$ cat src/rtl/duty_pkg.sv
// Shared types and defaults for the duty stepper: axis FSM states, button
// direction codes and the default duty limits.
package duty_pkg;

    typedef enum logic [1:0] {
        StIdle,
        StHold,
        StRepeat
    } axis_state_e;

    typedef enum logic [1:0] {
        DIR_NONE = 2'b00,
        DIR_POS  = 2'b01,
        DIR_NEG  = 2'b10
    } dir_e;

    localparam int unsigned DUTY_INIT_DEF = 32;
    localparam int unsigned DUTY_MIN_DEF  = 4;
    localparam int unsigned DUTY_MAX_DEF  = 59;

    // Opposing presses cancel to DIR_NONE.
    function automatic dir_e decode_dir(input logic pos, input logic neg);
        dir_e d;
        d = DIR_NONE;
        if (pos && !neg) begin
            d = DIR_POS;
        end else if (neg && !pos) begin
            d = DIR_NEG;
        end
        return d;
    endfunction

endpackage

$ cat src/rtl/duty_stepper_if.sv
// Button inputs and duty outputs of the duty stepper, grouped as one bundle.
// slave: the stepper itself; master: whatever drives the buttons.
interface duty_stepper_if #(
    parameter int unsigned WIDTH = 6
);
    logic             Bt_Up;
    logic             Bt_Down;
    logic             Bt_Left;
    logic             Bt_Right;
    logic [WIDTH-1:0] Duty_X;
    logic [WIDTH-1:0] Duty_Y;
    logic             Step_Pulse;

    modport master (
        output Bt_Up, Bt_Down, Bt_Left, Bt_Right,
        input  Duty_X, Duty_Y, Step_Pulse
    );

    modport slave (
        input  Bt_Up, Bt_Down, Bt_Left, Bt_Right,
        output Duty_X, Duty_Y, Step_Pulse
    );
endinterface

$ cat src/rtl/axis_stepper.sv
// One axis of the duty stepper: direction decode, IDLE/HOLD/REPEAT FSM with
// hold/repeat timer, and a clamped duty register.
// Optional macro DUTY_STEPPER_ACCEL_EN: after 8 consecutive repeats the repeat
// interval shortens to REPEAT_PERIOD/4.
module axis_stepper
    import duty_pkg::*;
#(
    parameter int unsigned WIDTH         = 6,
    parameter int unsigned DUTY_INIT     = DUTY_INIT_DEF,
    parameter int unsigned DUTY_MIN      = DUTY_MIN_DEF,
    parameter int unsigned DUTY_MAX      = DUTY_MAX_DEF,
    parameter int unsigned STEP          = 1,
    parameter int unsigned HOLD_DELAY    = 12000000,
    parameter int unsigned REPEAT_PERIOD = 2500000
) (
    input  logic             clk_i,
    input  logic             rst_i,
    input  logic             pos_i,
    input  logic             neg_i,
    output logic [WIDTH-1:0] duty_o,
    output logic             change_o
);

    localparam int unsigned TMAX = (HOLD_DELAY > REPEAT_PERIOD) ? HOLD_DELAY : REPEAT_PERIOD;
    localparam int unsigned TW   = (TMAX > 1) ? $clog2(TMAX) : 1;

    typedef logic [TW-1:0] timer_t;

    localparam timer_t        HoldLoad = timer_t'(HOLD_DELAY - 1);
    localparam timer_t        RepLoad  = timer_t'(REPEAT_PERIOD - 1);
    localparam timer_t        TimerOne = timer_t'(1);
    localparam logic [WIDTH:0] StepExt = (WIDTH + 1)'(STEP);
    localparam logic [WIDTH:0] MinExt  = (WIDTH + 1)'(DUTY_MIN);
    localparam logic [WIDTH:0] MaxExt  = (WIDTH + 1)'(DUTY_MAX);

`ifdef DUTY_STEPPER_ACCEL_EN
    localparam int unsigned FAST_PERIOD = (REPEAT_PERIOD / 4 > 0) ? REPEAT_PERIOD / 4 : 1;
    localparam timer_t      FastLoad    = timer_t'(FAST_PERIOD - 1);
    localparam logic [3:0]  RptSat      = 4'd8;
`endif

    // Elaboration-time legality of the duty limits and timer periods.
    if (!(DUTY_MIN <= DUTY_INIT && DUTY_INIT <= DUTY_MAX && DUTY_MAX < (1 << WIDTH)
          && HOLD_DELAY >= 1 && REPEAT_PERIOD >= 1)) begin : g_param_check
        $error("axis_stepper: illegal duty limits or timer periods");
    end

    axis_state_e      state_q, state_d;
    dir_e             dir_q, dir_d;
    dir_e             dir;
    timer_t           timer_q, timer_d;
    logic             armed_q, armed_d;
    logic [WIDTH-1:0] duty_q, duty_d;
    logic             change_q, change_d;
    logic             do_step;
    logic [WIDTH:0]   duty_ext;
    logic [WIDTH:0]   sum;
    logic [WIDTH-1:0] duty_next;

`ifdef DUTY_STEPPER_ACCEL_EN
    logic [3:0] rpt_q, rpt_d;
`endif

    // FSM next state, timer reload/decrement and step request.
    always_comb begin : next_state
        dir     = decode_dir(pos_i, neg_i);
        state_d = state_q;
        dir_d   = dir_q;
        timer_d = timer_q;
        // Armed once no direction is seen after reset, so a button held
        // through reset never steps until it is re-pressed.
        armed_d = armed_q | (dir == DIR_NONE);
        do_step = 1'b0;
`ifdef DUTY_STEPPER_ACCEL_EN
        rpt_d   = rpt_q;
`endif
        unique case (state_q)
            StIdle: begin
                if (armed_q && dir != DIR_NONE) begin
                    do_step = 1'b1;
                    dir_d   = dir;
                    timer_d = HoldLoad;
                    state_d = StHold;
                end
            end
            StHold, StRepeat: begin
                if (dir == DIR_NONE) begin
                    state_d = StIdle;
                    timer_d = '0;
                end else if (dir != dir_q) begin
                    // Reversal behaves like a fresh press in the new direction.
                    do_step = 1'b1;
                    dir_d   = dir;
                    timer_d = HoldLoad;
                    state_d = StHold;
                end else if (timer_q == '0) begin
                    do_step = 1'b1;
                    state_d = StRepeat;
`ifdef DUTY_STEPPER_ACCEL_EN
                    if (state_q == StRepeat) begin
                        rpt_d   = (rpt_q == RptSat) ? RptSat : rpt_q + 4'd1;
                        timer_d = (rpt_d == RptSat) ? FastLoad : RepLoad;
                    end else begin
                        timer_d = RepLoad;
                    end
`else
                    timer_d = RepLoad;
`endif
                end else begin
                    timer_d = timer_q - TimerOne;
                end
            end
            default: begin
                state_d = StIdle;
            end
        endcase
`ifdef DUTY_STEPPER_ACCEL_EN
        if (state_d != StRepeat) begin
            rpt_d = '0;
        end
`endif
    end

    // Saturating step at WIDTH+1 bits; change flag only when the value moves.
    always_comb begin : step_math
        duty_ext = {1'b0, duty_q};
        sum      = duty_ext + StepExt;
        if (dir_d == DIR_NEG) begin
            duty_next = (duty_ext < MinExt + StepExt) ? WIDTH'(MinExt)
                                                      : WIDTH'(duty_ext - StepExt);
        end else begin
            duty_next = (sum > MaxExt) ? WIDTH'(MaxExt) : WIDTH'(sum);
        end
        duty_d   = do_step ? duty_next : duty_q;
        change_d = (duty_d != duty_q);
    end

    // Axis state registers.
    always_ff @(posedge clk_i or posedge rst_i) begin
        if (rst_i) begin
            state_q  <= StIdle;
            dir_q    <= DIR_NONE;
            timer_q  <= '0;
            armed_q  <= 1'b0;
            duty_q   <= WIDTH'(DUTY_INIT);
            change_q <= 1'b0;
        end else begin
            state_q  <= state_d;
            dir_q    <= dir_d;
            timer_q  <= timer_d;
            armed_q  <= armed_d;
            duty_q   <= duty_d;
            change_q <= change_d;
        end
    end

`ifdef DUTY_STEPPER_ACCEL_EN
    // Consecutive repeat counter for the fast slew.
    always_ff @(posedge clk_i or posedge rst_i) begin
        if (rst_i) begin
            rpt_q <= '0;
        end else begin
            rpt_q <= rpt_d;
        end
    end
`endif

    assign duty_o   = duty_q;
    assign change_o = change_q;

endmodule

$ cat src/rtl/duty_stepper.sv
// Two-axis duty stepper: buttons to saturating X/Y duty words for the PWM
// stage. Optional macro DUTY_STEPPER_ACCEL_EN enables repeat acceleration.
module duty_stepper
    import duty_pkg::*;
#(
    parameter int unsigned WIDTH         = 6,
    parameter int unsigned DUTY_INIT     = DUTY_INIT_DEF,
    parameter int unsigned DUTY_MIN      = DUTY_MIN_DEF,
    parameter int unsigned DUTY_MAX      = DUTY_MAX_DEF,
    parameter int unsigned STEP          = 1,
    parameter int unsigned HOLD_DELAY    = 12000000,
    parameter int unsigned REPEAT_PERIOD = 2500000
) (
    input  logic          sysclk,
    input  logic          Reset_Sw,
    duty_stepper_if.slave bus
);

    logic [1:0] rst_sync_q, rst_sync_d;
    logic       rst_int;
    logic       change_x, change_y;

    // Reset release synchroniser; assertion stays asynchronous.
    always_comb begin
        rst_sync_d = {rst_sync_q[0], 1'b0};
    end

    // Two-stage reset release pipeline.
    always_ff @(posedge sysclk or posedge Reset_Sw) begin
        if (Reset_Sw) begin
            rst_sync_q <= 2'b11;
        end else begin
            rst_sync_q <= rst_sync_d;
        end
    end

    assign rst_int = rst_sync_q[1];

    axis_stepper #(
        .WIDTH         (WIDTH),
        .DUTY_INIT     (DUTY_INIT),
        .DUTY_MIN      (DUTY_MIN),
        .DUTY_MAX      (DUTY_MAX),
        .STEP          (STEP),
        .HOLD_DELAY    (HOLD_DELAY),
        .REPEAT_PERIOD (REPEAT_PERIOD)
    ) u_axis_x (
        .clk_i    (sysclk),
        .rst_i    (rst_int),
        .pos_i    (bus.Bt_Right),
        .neg_i    (bus.Bt_Left),
        .duty_o   (bus.Duty_X),
        .change_o (change_x)
    );

    axis_stepper #(
        .WIDTH         (WIDTH),
        .DUTY_INIT     (DUTY_INIT),
        .DUTY_MIN      (DUTY_MIN),
        .DUTY_MAX      (DUTY_MAX),
        .STEP          (STEP),
        .HOLD_DELAY    (HOLD_DELAY),
        .REPEAT_PERIOD (REPEAT_PERIOD)
    ) u_axis_y (
        .clk_i    (sysclk),
        .rst_i    (rst_int),
        .pos_i    (bus.Bt_Up),
        .neg_i    (bus.Bt_Down),
        .duty_o   (bus.Duty_Y),
        .change_o (change_y)
    );

    // Simultaneous X and Y steps yield a single pulse.
    assign bus.Step_Pulse = change_x | change_y;

endmodule

$ cat src/flat_wrapper.sv
// flat-port wrapper written by rule: the top's interface ports become plain ports
module duty_stepper_flat import duty_pkg::*;
#(
    parameter int unsigned WIDTH         = 6,
    parameter int unsigned DUTY_INIT     = DUTY_INIT_DEF,
    parameter int unsigned DUTY_MIN      = DUTY_MIN_DEF,
    parameter int unsigned DUTY_MAX      = DUTY_MAX_DEF,
    parameter int unsigned STEP          = 1,
    parameter int unsigned HOLD_DELAY    = 12000000,
    parameter int unsigned REPEAT_PERIOD = 2500000
)
  (sysclk, Reset_Sw, bus_Bt_Up, bus_Bt_Down, bus_Bt_Left, bus_Bt_Right, bus_Duty_X, bus_Duty_Y, bus_Step_Pulse);
  duty_stepper_if #(.WIDTH(WIDTH)) bus_i ();
  input  logic sysclk;
  input  logic Reset_Sw;
  input wire logic [$bits(bus_i.Bt_Up)-1:0] bus_Bt_Up;
  input wire logic [$bits(bus_i.Bt_Down)-1:0] bus_Bt_Down;
  input wire logic [$bits(bus_i.Bt_Left)-1:0] bus_Bt_Left;
  input wire logic [$bits(bus_i.Bt_Right)-1:0] bus_Bt_Right;
  output wire logic [$bits(bus_i.Duty_X)-1:0] bus_Duty_X;
  output wire logic [$bits(bus_i.Duty_Y)-1:0] bus_Duty_Y;
  output wire logic [$bits(bus_i.Step_Pulse)-1:0] bus_Step_Pulse;
  assign bus_i.Bt_Up = bus_Bt_Up;
  assign bus_i.Bt_Down = bus_Bt_Down;
  assign bus_i.Bt_Left = bus_Bt_Left;
  assign bus_i.Bt_Right = bus_Bt_Right;
  assign bus_Duty_X = bus_i.Duty_X;
  assign bus_Duty_Y = bus_i.Duty_Y;
  assign bus_Step_Pulse = bus_i.Step_Pulse;
  duty_stepper #(.WIDTH(WIDTH), .DUTY_INIT(DUTY_INIT), .DUTY_MIN(DUTY_MIN), .DUTY_MAX(DUTY_MAX), .STEP(STEP), .HOLD_DELAY(HOLD_DELAY), .REPEAT_PERIOD(REPEAT_PERIOD)) u_core (.sysclk(sysclk), .Reset_Sw(Reset_Sw), .bus(bus_i));
endmodule
$ cat config.mk
export PLATFORM = ihp-sg13g2
export DESIGN_NAME = duty_stepper_flat
export DESIGN_NICKNAME = d
export VERILOG_FILES = /design/src/rtl/duty_pkg.sv /design/src/rtl/duty_stepper_if.sv /design/src/rtl/axis_stepper.sv /design/src/rtl/duty_stepper.sv /design/src/flat_wrapper.sv
export SDC_FILE = /design/constraint.sdc
export NUM_CORES = 1
export LEC_CHECK = 0
export BUFFER_PORTS_ARGS = -buffer_cell sg13g2_buf_1
export CAP_MARGIN = 5
export CORE_ASPECT_RATIO = 0.75
export CORE_MARGIN = 22
export CORE_UTILIZATION = 56
export CTS_CLUSTER_SIZE = 7
export DETAILED_ROUTE_END_ITERATION = 10
export PLACE_DENSITY = 0.85
export SYNTH_ARGS = -nofsm -noshare
export SYNTH_HDL_FRONTEND = slang
export SYNTH_HIERARCHICAL = 1
export SYNTH_SLANG_ARGS = --single-unit
$ cat constraint.sdc
create_clock -name sysclk -period 1.5 [get_ports sysclk]
set_input_delay 0.15 -clock sysclk [delete_from_list [all_inputs] [get_ports sysclk]]
set_output_delay 0.15 -clock sysclk [all_outputs]
set_load 0.1 [all_outputs]
$ cat ihp-sg13g2_excerpts/config.mk
# Some lines of ihp-sg13g2/config.mk
# The design's config.mk overrides what is set with ?=.
export DONT_USE_CELLS += \
sg13g2_lgcp_1 \
sg13g2_sighold \
sg13g2_slgcp_1 \
sg13g2_dfrbp_2
export IO_PLACER_V ?= Metal2
export IO_PLACER_H ?= Metal3
export MIN_ROUTING_LAYER    ?= Metal2
export MAX_ROUTING_LAYER    ?= Metal5
$ cat ihp-sg13g2_excerpts/tech.lef
# Some lines of ihp-sg13g2/lef/sg13g2_tech.lef
LAYER Metal2
  TYPE ROUTING ;
  DIRECTION VERTICAL ;
  PITCH 0.48 ;
  WIDTH 0.20 ;
END Metal2
LAYER Metal3
  TYPE ROUTING ;
  DIRECTION HORIZONTAL ;
  PITCH 0.42 ;
  WIDTH 0.20 ;
END Metal3
LAYER Metal4
  TYPE ROUTING ;
  DIRECTION VERTICAL ;
  PITCH 0.48 ;
  WIDTH 0.20 ;
END Metal4
LAYER Metal5
  TYPE ROUTING ;
  DIRECTION HORIZONTAL ;
  PITCH 0.42 ;
  WIDTH 0.20 ;
END Metal5
# Some lines of ihp-sg13g2/lef/sg13g2_stdcell.lef
SITE CoreSite
  CLASS CORE ;
  SIZE 0.48 BY 3.78 ;
END CoreSite
$ cat ihp-sg13g2_excerpts/setRC.tcl
# Some lines of ihp-sg13g2/setRC.tcl
# kohm/um and pF/um, for estimates until the routed wires are extracted.
set_layer_rc -layer Metal2 -resistance 2.53519E-03 -capacitance 1.69121E-04
set_layer_rc -layer Metal3 -resistance 1.54329E-03 -capacitance 1.82832E-04
set_layer_rc -layer Metal4 -resistance 6.31424E-04 -capacitance 1.66454E-04
set_layer_rc -layer Metal5 -resistance 6.84051E-04 -capacitance 8.57431E-05
set_wire_rc -signal -resistance 2.07259E-03 -capacitance 1.73072E-04
set_wire_rc -clock -resistance 2.48603E-03 -capacitance 1.44812E-04
$ cat ihp-sg13g2_excerpts/cells.lib
/* An excerpt, not the whole library; the values are those that the flow read. Cells: for some kinds
   of gate, the type with the most total area after synthesis of run 1. Some cells of the worst
   setup path after synthesis of run 1 are included. Some of that path's arcs have their delay
   table, in full. Further tables are examples, with their first few index points only. Other cells,
   attributes and tables are omitted. */
/* ihp-sg13g2/lib/sg13g2_stdcell_typ_1p20V_25C.lib */
library (sg13g2_stdcell_typ_1p20V_25C) {
  delay_model : table_lookup;
  capacitive_load_unit (1,pf);
  leakage_power_unit : "1pW";
  time_unit : "1ns";
  voltage_unit : "1V";
  nom_temperature : 25;
  nom_voltage : 1.2;
  operating_conditions (sg13g2_stdcell_typ_1p20V_25C) {
    process : 1;
    temperature : 25;
    voltage : 1.2;
  }
  power_lut_template (POWER_7x7ds1) {
    variable_1 : input_transition_time;
    variable_2 : total_output_net_capacitance;
  }
  lu_table_template (TIMING_DELAY_7x7ds1) {
    variable_1 : input_net_transition;
    variable_2 : total_output_net_capacitance;
  }
  power_lut_template (passive_POWER_7x1ds1) {
    variable_1 : input_transition_time;
  }
  cell (sg13g2_dfrbpq_1) {
    area : 48.9888;
    cell_leakage_power : 510.516;
    pin (Q) {
      direction : "output";
      function : "IQ";
      max_capacitance : 0.3;
      timing () {
        related_pin : "CLK";
        timing_sense : non_unate;
        timing_type : rising_edge;
        cell_fall (TIMING_DELAY_7x7ds1) {
          index_1 ("0.0186, 0.0966, 0.174, 0.3294, 0.6408, 1.263, 2.5074");
          index_2 ("0.001, 0.0234, 0.039, 0.0648, 0.108, 0.18, 0.3");
          values ( \
            "0.154285, 0.209118, 0.243731, 0.300859, 0.396453, 0.555453, 0.820278", \
            "0.191894, 0.246853, 0.281603, 0.338701, 0.434144, 0.593605, 0.857955", \
            "0.217177, 0.272107, 0.306819, 0.363899, 0.459339, 0.618299, 0.883161", \
            "0.253708, 0.308658, 0.343414, 0.400468, 0.495945, 0.654813, 0.919667", \
            "0.304544, 0.359502, 0.394272, 0.451322, 0.546755, 0.705678, 0.97054", \
            "0.373717, 0.428682, 0.463415, 0.520528, 0.615938, 0.774976, 1.03977", \
            "0.460282, 0.51517, 0.549932, 0.607023, 0.702482, 0.861511, 1.12629" \
          );
        }
      }
    }
    pin (CLK) {
      direction : "input";
      capacitance : 0.00276968;
      internal_power () {
        rise_power (passive_POWER_7x1ds1) {
          index_1 ("0.0186, 0.0966");
          values ( \
            "0.0110468, 0.0106605" \
          );
        }
      }
    }
    pin (D) {
      direction : "input";
      capacitance : 0.00141962;
    }
    pin (RESET_B) {
      direction : "input";
      capacitance : 0.00508666;
    }
    ff (IQ,IQN) {
      clear : "RESET_B'";
      clocked_on : "CLK";
      next_state : "D";
    }
  }
  cell (sg13g2_nand2_1) {
    area : 7.2576;
    cell_leakage_power : 81.2456;
    pin (Y) {
      direction : "output";
      function : "!(A*B)";
      max_capacitance : 0.3;
    }
    pin (A) {
      direction : "input";
      capacitance : 0.00288593;
    }
    pin (B) {
      direction : "input";
      capacitance : 0.00297812;
    }
  }
  cell (sg13g2_nand4_1) {
    area : 10.8864;
    pin (Y) {
      direction : "output";
      function : "!(A*B*C*D)";
      max_capacitance : 0.3;
      timing () {
        related_pin : "C";
        timing_sense : negative_unate;
        timing_type : combinational;
        cell_fall (TIMING_DELAY_7x7ds1) {
          index_1 ("0.0186, 0.0966, 0.174, 0.3294, 0.6408, 1.263, 2.5074");
          index_2 ("0.001, 0.0234, 0.039, 0.0648, 0.108, 0.18, 0.3");
          values ( \
            "0.0791897, 0.257114, 0.379621, 0.581898, 0.920276, 1.48483, 2.42468", \
            "0.10484, 0.287102, 0.410026, 0.612881, 0.951772, 1.51633, 2.45636", \
            "0.122763, 0.31317, 0.436788, 0.639716, 0.978718, 1.5433, 2.48382", \
            "0.149237, 0.359991, 0.487556, 0.692292, 1.03187, 1.59691, 2.53813", \
            "0.184844, 0.43981, 0.57861, 0.793643, 1.13878, 1.70466, 2.64554", \
            "0.231357, 0.56474, 0.728882, 0.968928, 1.3381, 1.91894, 2.86522", \
            "0.305536, 0.750595, 0.96008, 1.24848, 1.67121, 2.30329, 3.28792" \
          );
        }
      }
    }
    pin (A) {
      direction : "input";
      capacitance : 0.00287103;
    }
    pin (B) {
      direction : "input";
      capacitance : 0.00301034;
    }
    pin (C) {
      direction : "input";
      capacitance : 0.00302907;
    }
    pin (D) {
      direction : "input";
      capacitance : 0.00299934;
    }
  }
  cell (sg13g2_o21ai_1) {
    area : 9.072;
    cell_leakage_power : 126.64;
    pin (Y) {
      direction : "output";
      function : "!((A1+A2)*B1)";
      max_capacitance : 0.3;
      internal_power () {
        related_pin : "B1";
        rise_power (POWER_7x7ds1) {
          index_1 ("0.0186, 0.0966");
          index_2 ("0.001, 0.0234, 0.039");
          values ( \
            "0.00172614, 0.00224959, 0.00224182", \
            "0.00156982, 0.00200902, 0.00204874" \
          );
        }
      }
    }
    pin (A1) {
      direction : "input";
      capacitance : 0.00337155;
    }
    pin (A2) {
      direction : "input";
      capacitance : 0.0033406;
    }
    pin (B1) {
      direction : "input";
      capacitance : 0.00320963;
    }
  }
}
# Word level (Yosys, flattened, before mapping)
# Index checks and enable logic that the tools add are counted.
# word_totals
word_cells	116
latch_bits	0
inputBits	6
rom_bits	0
out_inout_bits	13
ramBits	0
reg_bits	74
n_memories	0
# classes
n_mux	50
div	0
eq_ne	14
n_shift	0
bitwise	3
mul	0
addsub	6
reduce_logical	26
n_lt_le_gt_ge	4
# op_table
cell	count
24-bit two-way mux	8
24-bit case mux with 2 select lines	2
24-bit logical NOT	2
6-bit two-way mux	8
24-bit by 1-bit subtractor with 24-bit output (second input constant)	2
2-bit two-way mux	18
2-bit case mux with 2 select lines	4
6-bit by 1-bit adder with 7-bit output (second input constant)	2
7-bit by 6-bit greater-than comparator with 1-bit output (second input constant)	2
6-bit by 3-bit < comparator with 1-bit output (second input constant)	2
6-bit inequality test	2
6-bit by 1-bit subtractor with 6-bit output (second input constant)	2
2-bit == test (second input constant)	4
2-bit logical NOT	4
1-bit two-way mux	8
4-bit inequality test (second input constant)	2
2-bit AND reduction	4
2-bit nonzero test	4
1-bit logical AND	6
2-bit by 1-bit == test with 1-bit output (second input constant)	2
1-bit logical NOT	4
2-bit inequality test	2
2-bit inequality test (second input constant)	2
1-bit case mux with 2 select lines	2
other kinds (2)	5

# Depth between registers and ports, before layout
# Gate-level depths: netlist of run 1.
# depth
ltp_word	12
ltp_mapped	9
ltp_nobuf	6

# By module
# The synthesis of run 1 kept the hierarchy.
# by_module_without_submodules
module	cells_each	area_each_um2	seq_area_each_um2	n_inst
axis_stepper at u_core.u_axis_x	316	4544.8	1763.6	1
axis_stepper at u_core.u_axis_y	312	4359.5	1763.6	1
duty_stepper	6	125.2	98.0	1

# Worst setup path before layout of run 1
# OpenSTA, ideal clock, no wires.
# synth_timing
kind	register -> register
from	register u_core.u_axis_y.timer_q[0]
to	register u_core.u_axis_y.duty_q[3], in the netlist u_core/u_axis_y/duty_o[3]
required_ns	1.377
path_stages_with_launch	10
path_slack_ns	0.062
arrival_time_ns	1.315
synth_period_minus_slack_ns	1.438
path_cell_list	dfrbpq_1 buf_8 nor4_2 nand4_1 buf_4 nor4_2 o21ai_1 buf_4 o21ai_1 o21ai_1
# synth_between
elab_chain_len	6
# synth_rtl
item	line	text
start, declared	axis_stepper.sv:51	timer_t timer_q, timer_d;
start signal, assigned	axis_stepper.sv:150	timer_q <= timer_d;
24-bit logical NOT	axis_stepper.sv:96	end else if (timer_q == '0) begin
1-bit two-way mux	axis_stepper.sv:96	
1-bit two-way mux	axis_stepper.sv:90	end else if (dir != dir_q) begin
1-bit two-way mux	axis_stepper.sv:87	if (dir == DIR_NONE) begin
1-bit case mux with 2 select lines	axis_stepper.sv:77	unique case (state_q)
6-bit two-way mux	axis_stepper.sv:134	duty_d = do_step ? duty_next : duty_q;
end signal, assigned	axis_stepper.sv:145	duty_q <= WIDTH'(DUTY_INIT);
end signal, assigned	axis_stepper.sv:152	duty_q <= duty_d;
end, declared	axis_stepper.sv:53	logic [WIDTH-1:0] duty_q, duty_d;
# Every way passes these cells.
# A chain may end at the register's enable or synchronous reset.

# Final worst setup path of run 1
# layout_timing
from	register u_core.u_axis_y.timer_q[2]
to	register u_core.u_axis_y.timer_q[17]
# layout_between
elab_chain_len	5
elab_cells_between_ends	6
classes_between	1 x add/sub; 4 x mux; 1 x reduce/logical
# layout_rtl
item	line
24-bit by 1-bit subtractor with 24-bit output / 24-bit logical NOT (equally long branches)	axis_stepper.sv:110, axis_stepper.sv:96
24-bit two-way mux *	axis_stepper.sv:96
24-bit two-way mux *	axis_stepper.sv:90
24-bit two-way mux *	axis_stepper.sv:87
24-bit case mux with 2 select lines *	axis_stepper.sv:77
# Mark *: on every way between the ends. The rest lies on a longest branch, timed or not.

# Cells and area after synthesis of run 1, for the excerpt's cell types
# synth_cell_usage
cell_type	count	area_um2
dfrbpq_1	74	3625.2
o21ai_1	85	771.1
nand2_1	56	406.4
nand4_1	5	54.4
types not in the excerpt (33)	414	4172.3
all cells	634	9029.4

# Cell delays on the worst setup path before layout of run 1
# OpenSTA, ideal clock, no wires.
# synth_launch
kind	register -> register
launch_clock_arrival_ns	0.0000
# synth_arcs
cell_type	pins	edges	in_slew_ns	fanout	load_cap_pF	cell_delay_ns
dfrbpq_1	CLK->Q	rise->fall	0.0000	1	0.0084	0.1635
buf_8	A->X	fall->fall	0.0358	9	0.0292	0.0812
nor4_2	A->Y	fall->rise	0.0270	2	0.0062	0.1454
nand4_1	C->Y	rise->fall	0.1181	1	0.0036	0.1308
buf_4	A->X	fall->fall	0.0872	7	0.0281	0.1144
nor4_2	C->Y	fall->rise	0.0380	7	0.0243	0.2376
o21ai_1	A1->Y	rise->fall	0.2648	4	0.0129	0.1725
buf_4	A->X	fall->fall	0.1211	10	0.0311	0.1290
o21ai_1	A1->Y	fall->rise	0.0414	1	0.0033	0.0914
o21ai_1	B1->Y	rise->fall	0.0819	1	0.0014	0.0495
# synth_path_end
arrival_time_ns	1.3153
required_ns	1.3773
path_slack_ns	0.0620

==> results.cfg, run 1 <==
[final_layout]
nets = 735
area_growth_syn_to_layout_pct = 15.03
fillCellCount = 758
stdcell_area_um2 = 10390
layout-drive-gt1-share_pct = 9.004
antennaDiodeCount = 0

[floorplan]
start_util_pct = 58.28
row_count = 28
tap_cells = 0
design.portCount = 19
die_h_um = 154.0
die_w_um = 190.6
core_area_um2 = 15500
die_area_um2 = 29350

[grt]
grt_max_degree = 17
grt_pass1_wl_um = 28460
grt_overflow = 0
grt_pass1_vias = 4705
antenna_found_initial = 0
globalRouteTotalUtil_pct = 8.089

[sta]
finalHoldViolCount = 0
fin_skew_ns = 0.005539
fmax_mhz = 673.4
period_share_pct = 99.00
rsz0062_at_grt = yes
worst_pin_slew_ns = 0.4344
setup_slack_ns = 0.01503
period_needed_ns = 1.485
relSlewSlack_pct = 82.68
final_max_slew_viol_count = 0
setup_viol = 0
drv_fanout = 1

[yosys]
postSynthAreaPerCell_um2 = 14.24
yosys_most_used_dff = dfrbpq_1
syn-instance-count = 634
synth-xor-area-share_pct = 1.608
synth_comb_area_leader = simple AND/OR/NAND/NOR gates
synth-compound-area-share_pct = 21.11
yosys_warnings = 6
synth_mux_area_share_pct = 2.210
synthDistinctLibCells = 37
ys_seq_elements = 74
syn_area_um2 = 9030
synth-simple-area-share_pct = 28.31
yosysSeqAreaShare_pct = 40.15
syn_nets = 640

[worst_setup_path]
cp-start-kind = register
cp-end-kind = register
critical_path_arrival_ns = 1.64
required_ns = 1.65
path_max_fanout = 6
critPathKind = reg2reg

[clocking]
path_clk_slew_ns = 0.03
clockBufferDepth = 2
htreeDepth = 4
numCtsBuffers = 17
cts_root_buf = buf_8
cts_tree = built
cts.sinks = 74
clk_latency_ns = 0.29

[place]
dp_slack_ns = -0.05128
dpl-instance-area_um2 = 9335
gp_congestion = 0.5032
numPortBuffers = 18
dpl.hpwl_um = 13060

[pwr]
power.total_mw = 7.880
p_leak_nw = 385.8
powerDensity_nw_per_um2 = 758.6
peakVddDrop_mv = 30.84

[detailed_routing]
drt_wl_total_um = 18400
num_vias = 5134
routedWlPerCell_um = 25.10
via_per_inst = 7.004
drtIter0Drc = 438
drc = 0
drtAntennaViolNets = 0
dr.pass1.iters = 5

[status]
status = finished, violations left
failed_checks = fanout limit

[worst_hold_path]
min_path_type = in2async

[flow_run]
cap_viol_max_count = 0
==> synthesized netlist by cell type, types with 7 or more instances <==
master	number	share of area, %
a21o_1	24	3.4
or2_1	12	1.2
nor2b_1	25	2.5
nand3_1	25	2.5
nand2_1	56	4.5
nand2b_1	20	2.0
mux2_1	11	2.2
and3_1	7	0.98
a21oi_1	38	3.8
a22oi_1	22	2.6
and2_1	13	1.3
nor4_2	8	1.9
dfrbpq_1	74	40
nor4_1	11	1.3
a221oi_1	16	2.6
xor2_1	7	1.1
o21ai_1	85	8.5
buf_1	19	1.5
buf_4	10	1.6
nor2_1	45	3.6
inv_1	40	2.4
nor3_1	36	3.6
==> area by class of cell <==
class	instances	area [µm²]	area share (%)
tie	1	7.258	0.06987
clock buffer	17	749.3	7.214
multi-input combinational	485	4883	47.00
sequential	74	3636	35.00
clock inverter	6	32.66	0.3144
timing repair buffer	110	861.8	8.297
inverter	40	217.7	2.096
==> registers in the layout, indices dropped and copies added (netlist names) <==
register	cells
u_core/rst_sync_q	2
u_core/u_axis_y/duty_o	6
u_core/u_axis_y/state_q	2
u_core/u_axis_y/armed_q	1
u_core/u_axis_x/armed_q	1
u_core/u_axis_y/timer_q	24
u_core/u_axis_y/dir_q	2
u_core/u_axis_y/change_o	1
u_core/u_axis_x/dir_q	2
u_core/u_axis_x/state_q	2
u_core/u_axis_x/timer_q	24
u_core/u_axis_x/change_o	1
u_core/u_axis_x/duty_o	6
==> metal layers <==
metal / track usage [%] / vias up / routed length [µm]
Metal1: - / 2489 / -
Metal3: 12.96 / 299 / 8041
Metal5: 0 / - / 38
Metal2: 20.13 / 2337 / 8957
Metal4: 0.1071 / 9 / 1361
==> worst max-delay path, cell delays in order (launching register included) <==
cell and delay, ns:
dfrbpq_2 0.20, nor4_2 0.20, nand4_1 0.18, buf_2 0.15
nor4_2 0.13, buf_2 0.13, and2_1 0.11, mux2_1 0.16
a221oi_1 0.09
==> logic make-up (layout without fill, tap and decap cells) <==
kind of cell	Yosys count	in the layout
xor gates and xnor gates	10	10
and+or+nand+nor	278	278
AOI/OAI and AO/OA	186	186
buffers and inverters	74	173
other	1	1
muxes	11	11
DFF	74	74
==> path summary, 6_finish.rpt <==
check	startpoint	end	slack, ns	cells after the start
max	u_core/u_axis_y/timer_q[2]$_DFFE_PP0P_	u_core/u_axis_y/timer_q[17]$_DFFE_PP0P_	0.02	8
min	Reset_Sw	u_core/rst_sync_q[0]$_DFF_PP1_	0.08	2
max reg2reg	u_core/u_axis_y/timer_q[2]$_DFFE_PP0P_	u_core/u_axis_y/timer_q[17]$_DFFE_PP0P_	0.02	8
min reg2reg	u_core/rst_sync_q[0]$_DFF_PP1_	u_core/rst_sync_q[1]$_DFF_PP1_	0.19	0
max in group asynchronous	u_core/rst_sync_q[1]$_DFF_PP1_	u_core/u_axis_y/timer_q[19]$_DFFE_PP0P_	0.63	4
min in group sysclk	u_core/rst_sync_q[0]$_DFF_PP1_	u_core/rst_sync_q[1]$_DFF_PP1_	0.19	0
==> report_power, final <==
part	internal (mW)	switching, mW	total [mW]
combinational	0.654	1.46	2.11
sequential	3.17	0.324	3.50
clock	1.60	0.665	2.27
==> repair_timing <==
item / CTS / global route
setup buffers: 2 / 18
endpoints found under the setup margin: 10 / 35
cloned: 0 / 0
gates resized for setup: 2 / 22
pin swaps: 1 / 13
hold buffers: 0 / 0
==> layout by cell type (no fill, tap or decap), types with 2 or more instances in the layout <==
cell and n:
nor3_1 34, or3_1 3, nand3b_1 3, a21o_1 23
nand2_1 55, xnor2_1 3, dfrbpq_1 68, nor2_2 4
a21oi_1 38, nor4_1 7, buf_1 92, and4_1 2
o21ai_1 85, nor3_2 2, nor2_1 42, nand2_2 2
buf_4 3, nand4_1 5, xor2_1 7, buf_16 16
or4_1 2, a221oi_1 16, and3_1 7, buf_2 14
nand3_1 25, buf_8 2, nor4_2 12, and2_1 13
dfrbpq_2 6, or2_1 12, nor2b_1 25, mux2_1 11
a22oi_1 22, nand2b_1 20, inv_1 46
==> stage by stage <==
stage	setup TNS [ns]	hold slack (ns)	utilization, %	cells
6_report	0	0.07800	67.04	733
5_1_grt	-0.3683	0.07538	67.04	733
4_1_cts	-0.008697	0.06795	65.52	715
3_5_place_dp	-0.09191	0.1842	60.25	690
3_3_place_gp	0	0.1853	60.25	690
2_1_floorplan	0	0.1836	-	634
Power figures use the tool's default switching activity.
==> inputs of run 2 (changes only) <==
- SYNTH_HIERARCHICAL: 1 -> not set
==> run 2 against run 1 <==
  * The run still ends with fanout limit unresolved
  * Via count rose by 3.9%
  * Die area grew 0.89%
  * Non-clock buffer count rose by 11
  * Count of clock-buffer cells in the layout rose by 9
  * Global-route usage is 0.37 points higher
  * Worst hold slack gained 0.0025 ns
  * Total power increased by 2.0%
  * Core utilization fell by 2.5 points
  * Sequential share of layout area decreased by 0.22 points
  * Largest cell class unchanged
==> results.cfg, run 2 <==
[pwr]
power.share.switching_pct = 31.06
powerDensity_nw_per_um2 = 770.2
p_leak_nw = 434.7
p_clk_share_pct = 29.8
peakVddDrop_mv = 7.738
p_comb_share_pct = 26.9
seq_power_share_pct = 43.3
p_int_mw = 5.538
p_switching_mw = 2.496

[worst_setup_path]
path_cells = nor3_2 > nand4_1 > buf_2 > buf_1 > nor3_1 > nor3_1 > o21ai_1 > nand3_1
cpLargestDelayFamily = simple AND/OR/NAND/NOR gates
r2r_cells = 8
critical_path.max_stage_delay_ns = 0.21
path_buf_inv = 2
critical_path_depth = 8
cp_common_cell = nor3_1
required_ns = 1.66
critical_path_arrival_ns = 1.61
worst_path_max_delay_cell = dfrbpq_1
cp-end-kind = register
path_max_fanout = 6
critPathKind = reg2reg
cp-start-kind = register

[grt]
grt_overflow = 0
grt_pass1_wl_um = 30150
globalRouteTotalUtil_pct = 8.461
grt_max_degree = 17
antenna_found_initial = 0
grt_pass1_vias = 4980

[clocking]
htreeDepth = 4
numCtsBuffers = 17
clockBufferDepth = 2
cts.sinks = 74
cts_tree = built
cts_hold_buf = 0
cts_root_buf = buf_8
path_clk_slew_ns = 0.03
clk_latency_ns = 0.30

[final_layout]
stdcell_area_um2 = 10430
final-seq-area_um2 = 3629
multiInputGateArea_um2 = 4848
area_growth_syn_to_layout_pct = 14.14
layout-drive-gt1-share_pct = 6.782
fillCellCount = 753
reg.largest.list = u_core.u_axis_x.timer_q (24), u_core.u_axis_y.timer_q (24)
layout_common_cells = 119 x buf_1, 90 x o21ai_1, 72 x dfrbpq_1
nets = 745
layout_commonest_cell = buf_1
antennaDiodeCount = 0

[detailed_routing]
drt_wl_total_um = 18970
dr.pass1.iters = 5
routedWlPerCell_um = 25.23
drc = 0
num_vias = 5336
drtAntennaViolNets = 0
drtIter0Drc = 507
via_per_inst = 7.096

[worst_hold_path]
min_path_type = in2async

[sta]
worst_pin_slew_ns = 0.4306
final_max_slew_viol_count = 0
hold-worst-slack_ns = 0.08045
fmax_mhz = 689.5
setup_tns_ns = 0
period_needed_ns = 1.450
fin_skew_ns = 0.007451
setup_viol = 0
finalHoldViolCount = 0
setup_slack_ns = 0.04964
period_share_pct = 96.69
drv_fanout = 1
relSlewSlack_pct = 82.83

[place]
gp_congestion = 0.4808
dpl.hpwl_um = 13640
numPortBuffers = 18
dpl-instance-area_um2 = 9457
dp_slack_ns = -0.01840

[floorplan]
die_area_um2 = 29610
die_w_um = 191.5
row_count = 29
die_h_um = 154.6
core_area_um2 = 16150
design.portCount = 19
tap_cells = 0
start_util_pct = 56.58

[flow_run]
cap_viol_max_count = 0

[yosys]
syn_nets = 665
yosys_most_used_dff = dfrbpq_1
ys_seq_elements = 74
yosys_warnings = 1
yosysSeqAreaShare_pct = 39.67
postSynthAreaPerCell_um2 = 13.87
synthDistinctLibCells = 36
netlist.area_leader.share_pct = 39.67
synth_common_cells = 90 x o21ai_1, 74 x dfrbpq_1, 52 x nand2_1
syn_area_um2 = 9139
synth_area_leaders = dfrbpq_1 40%, o21ai_1 8.9%, a21oi_1 4.3%, nand2_1 4.1%, nor2_1 3.7%
yosysTopAreaCell = dfrbpq_1
syn-instance-count = 659
synth_most_common_cell = o21ai_1

[status]
status = finished, violations left
failed_checks = fanout limit
[run 2: cell types whose count changed in the layout (fill, tap and decap cells not counted), moves of 5 or more]
cell and delta:
inv_1 -5, buf_1 +27, a21oi_1 +5, buf_2 -5
nor4_2 -9, nor2b_1 -5, nor4_1 +9, o21ai_1 +5
nor3_2 +5
[run 2: cell type report]
type,instances,area share (%)
Clock buffer,26,7.810
Tie cell,1,0.06958
Sequential cell,74,34.79
Timing Repair Buffer,121,8.715
Clock inverter,6,0.3131
Multi-Input combinational cell,489,46.48
Inverter,35,1.826
[run 2: cells by family after synthesis]
| logic type | after synthesis | synth area share, % |
|---|---|---|
| AO/OA/AOI/OAI | 186 | 20.48 |
| flip-flops | 74 | 39.67 |
| multiplexers | 11 | 2.184 |
| AND/OR/NAND/NOR | 281 | 27.98 |
| buffers and inverters | 95 | 7.862 |
| other | 1 | 0.07942 |
| XOR/XNOR | 11 | 1.747 |
[run 2: power groups by stage]
stage	registers, mW	clock network (mW)	logic (mW)
6_report	3.48	2.39	2.16
5_1_grt	3.52	2.48	2.34
4_1_cts	3.46	2.41	2.11
3_5_place_dp	3.48	0	2.07
3_3_place_gp	3.45	0	2.00
2_1_floorplan	3.78	0	1.36
[run 2: stage by stage]
step | utilization (%) | instances | power, mW
floorplan | - | 659 | 5.140
global placement | 58.54 | 714 | 5.447
detailed placement | 58.54 | 714 | 5.555
CTS | 63.87 | 746 | 7.981
global route | 64.57 | 752 | 8.342
finish | 64.57 | 752 | 8.034
[run 2: worst register-to-register path, stage by stage, from the launching register on]
cell      delay (ns)
dfrbpq_1        0.21
nor3_2          0.13
nand4_1         0.21
buf_2           0.17
buf_1           0.15
nor3_1          0.19
nor3_1          0.07
o21ai_1         0.10
nand3_1         0.09
[run 2: path summary, 6_finish.rpt]
| check | start | endpoint | slack, ns |
|---|---|---|---|
| worst max-delay path | u_core.u_axis_x.timer_q[3]$_DFFE_PP0P_ | u_core.u_axis_x.timer_q[20]$_DFFE_PP0P_ | 0.05 |
| worst min-delay path | Reset_Sw | u_core.rst_sync_q[1]$_DFF_PP1_ | 0.08 |
| worst max register to register | u_core.u_axis_x.timer_q[3]$_DFFE_PP0P_ | u_core.u_axis_x.timer_q[20]$_DFFE_PP0P_ | 0.05 |
| worst min register to register | u_core.rst_sync_q[0]$_DFF_PP1_ | u_core.rst_sync_q[1]$_DFF_PP1_ | 0.20 |
| max in group asynchronous | u_core.rst_sync_q[1]$_DFF_PP1_ | u_core.u_axis_y.timer_q[21]$_DFFE_PP0P_ | 0.60 |
| min in group sysclk | bus_Bt_Down | u_core.u_axis_y.dir_q[0]$_DFF_PP0_ | 0.13 |
[run 2: metal layers]
metal,wire length (µm),up-vias,part of all wire (%),global-route usage [%]
Metal5,64,-,0.34,0
Metal4,1480,14,7.8,0.3206
Metal3,8512,328,45,13.25
Metal2,8914,2465,47,21.24
Metal1,-,2529,-,-
[run 2: timing repair]
action                                  4_1_cts  5_1_grt
hold endpoints to repair                      0        0
endpoints found under the setup margin        2       34
gates cloned                                  0        0
setup buffers                                 0        6
pin swaps                                     0        8
resized for setup                             2       15
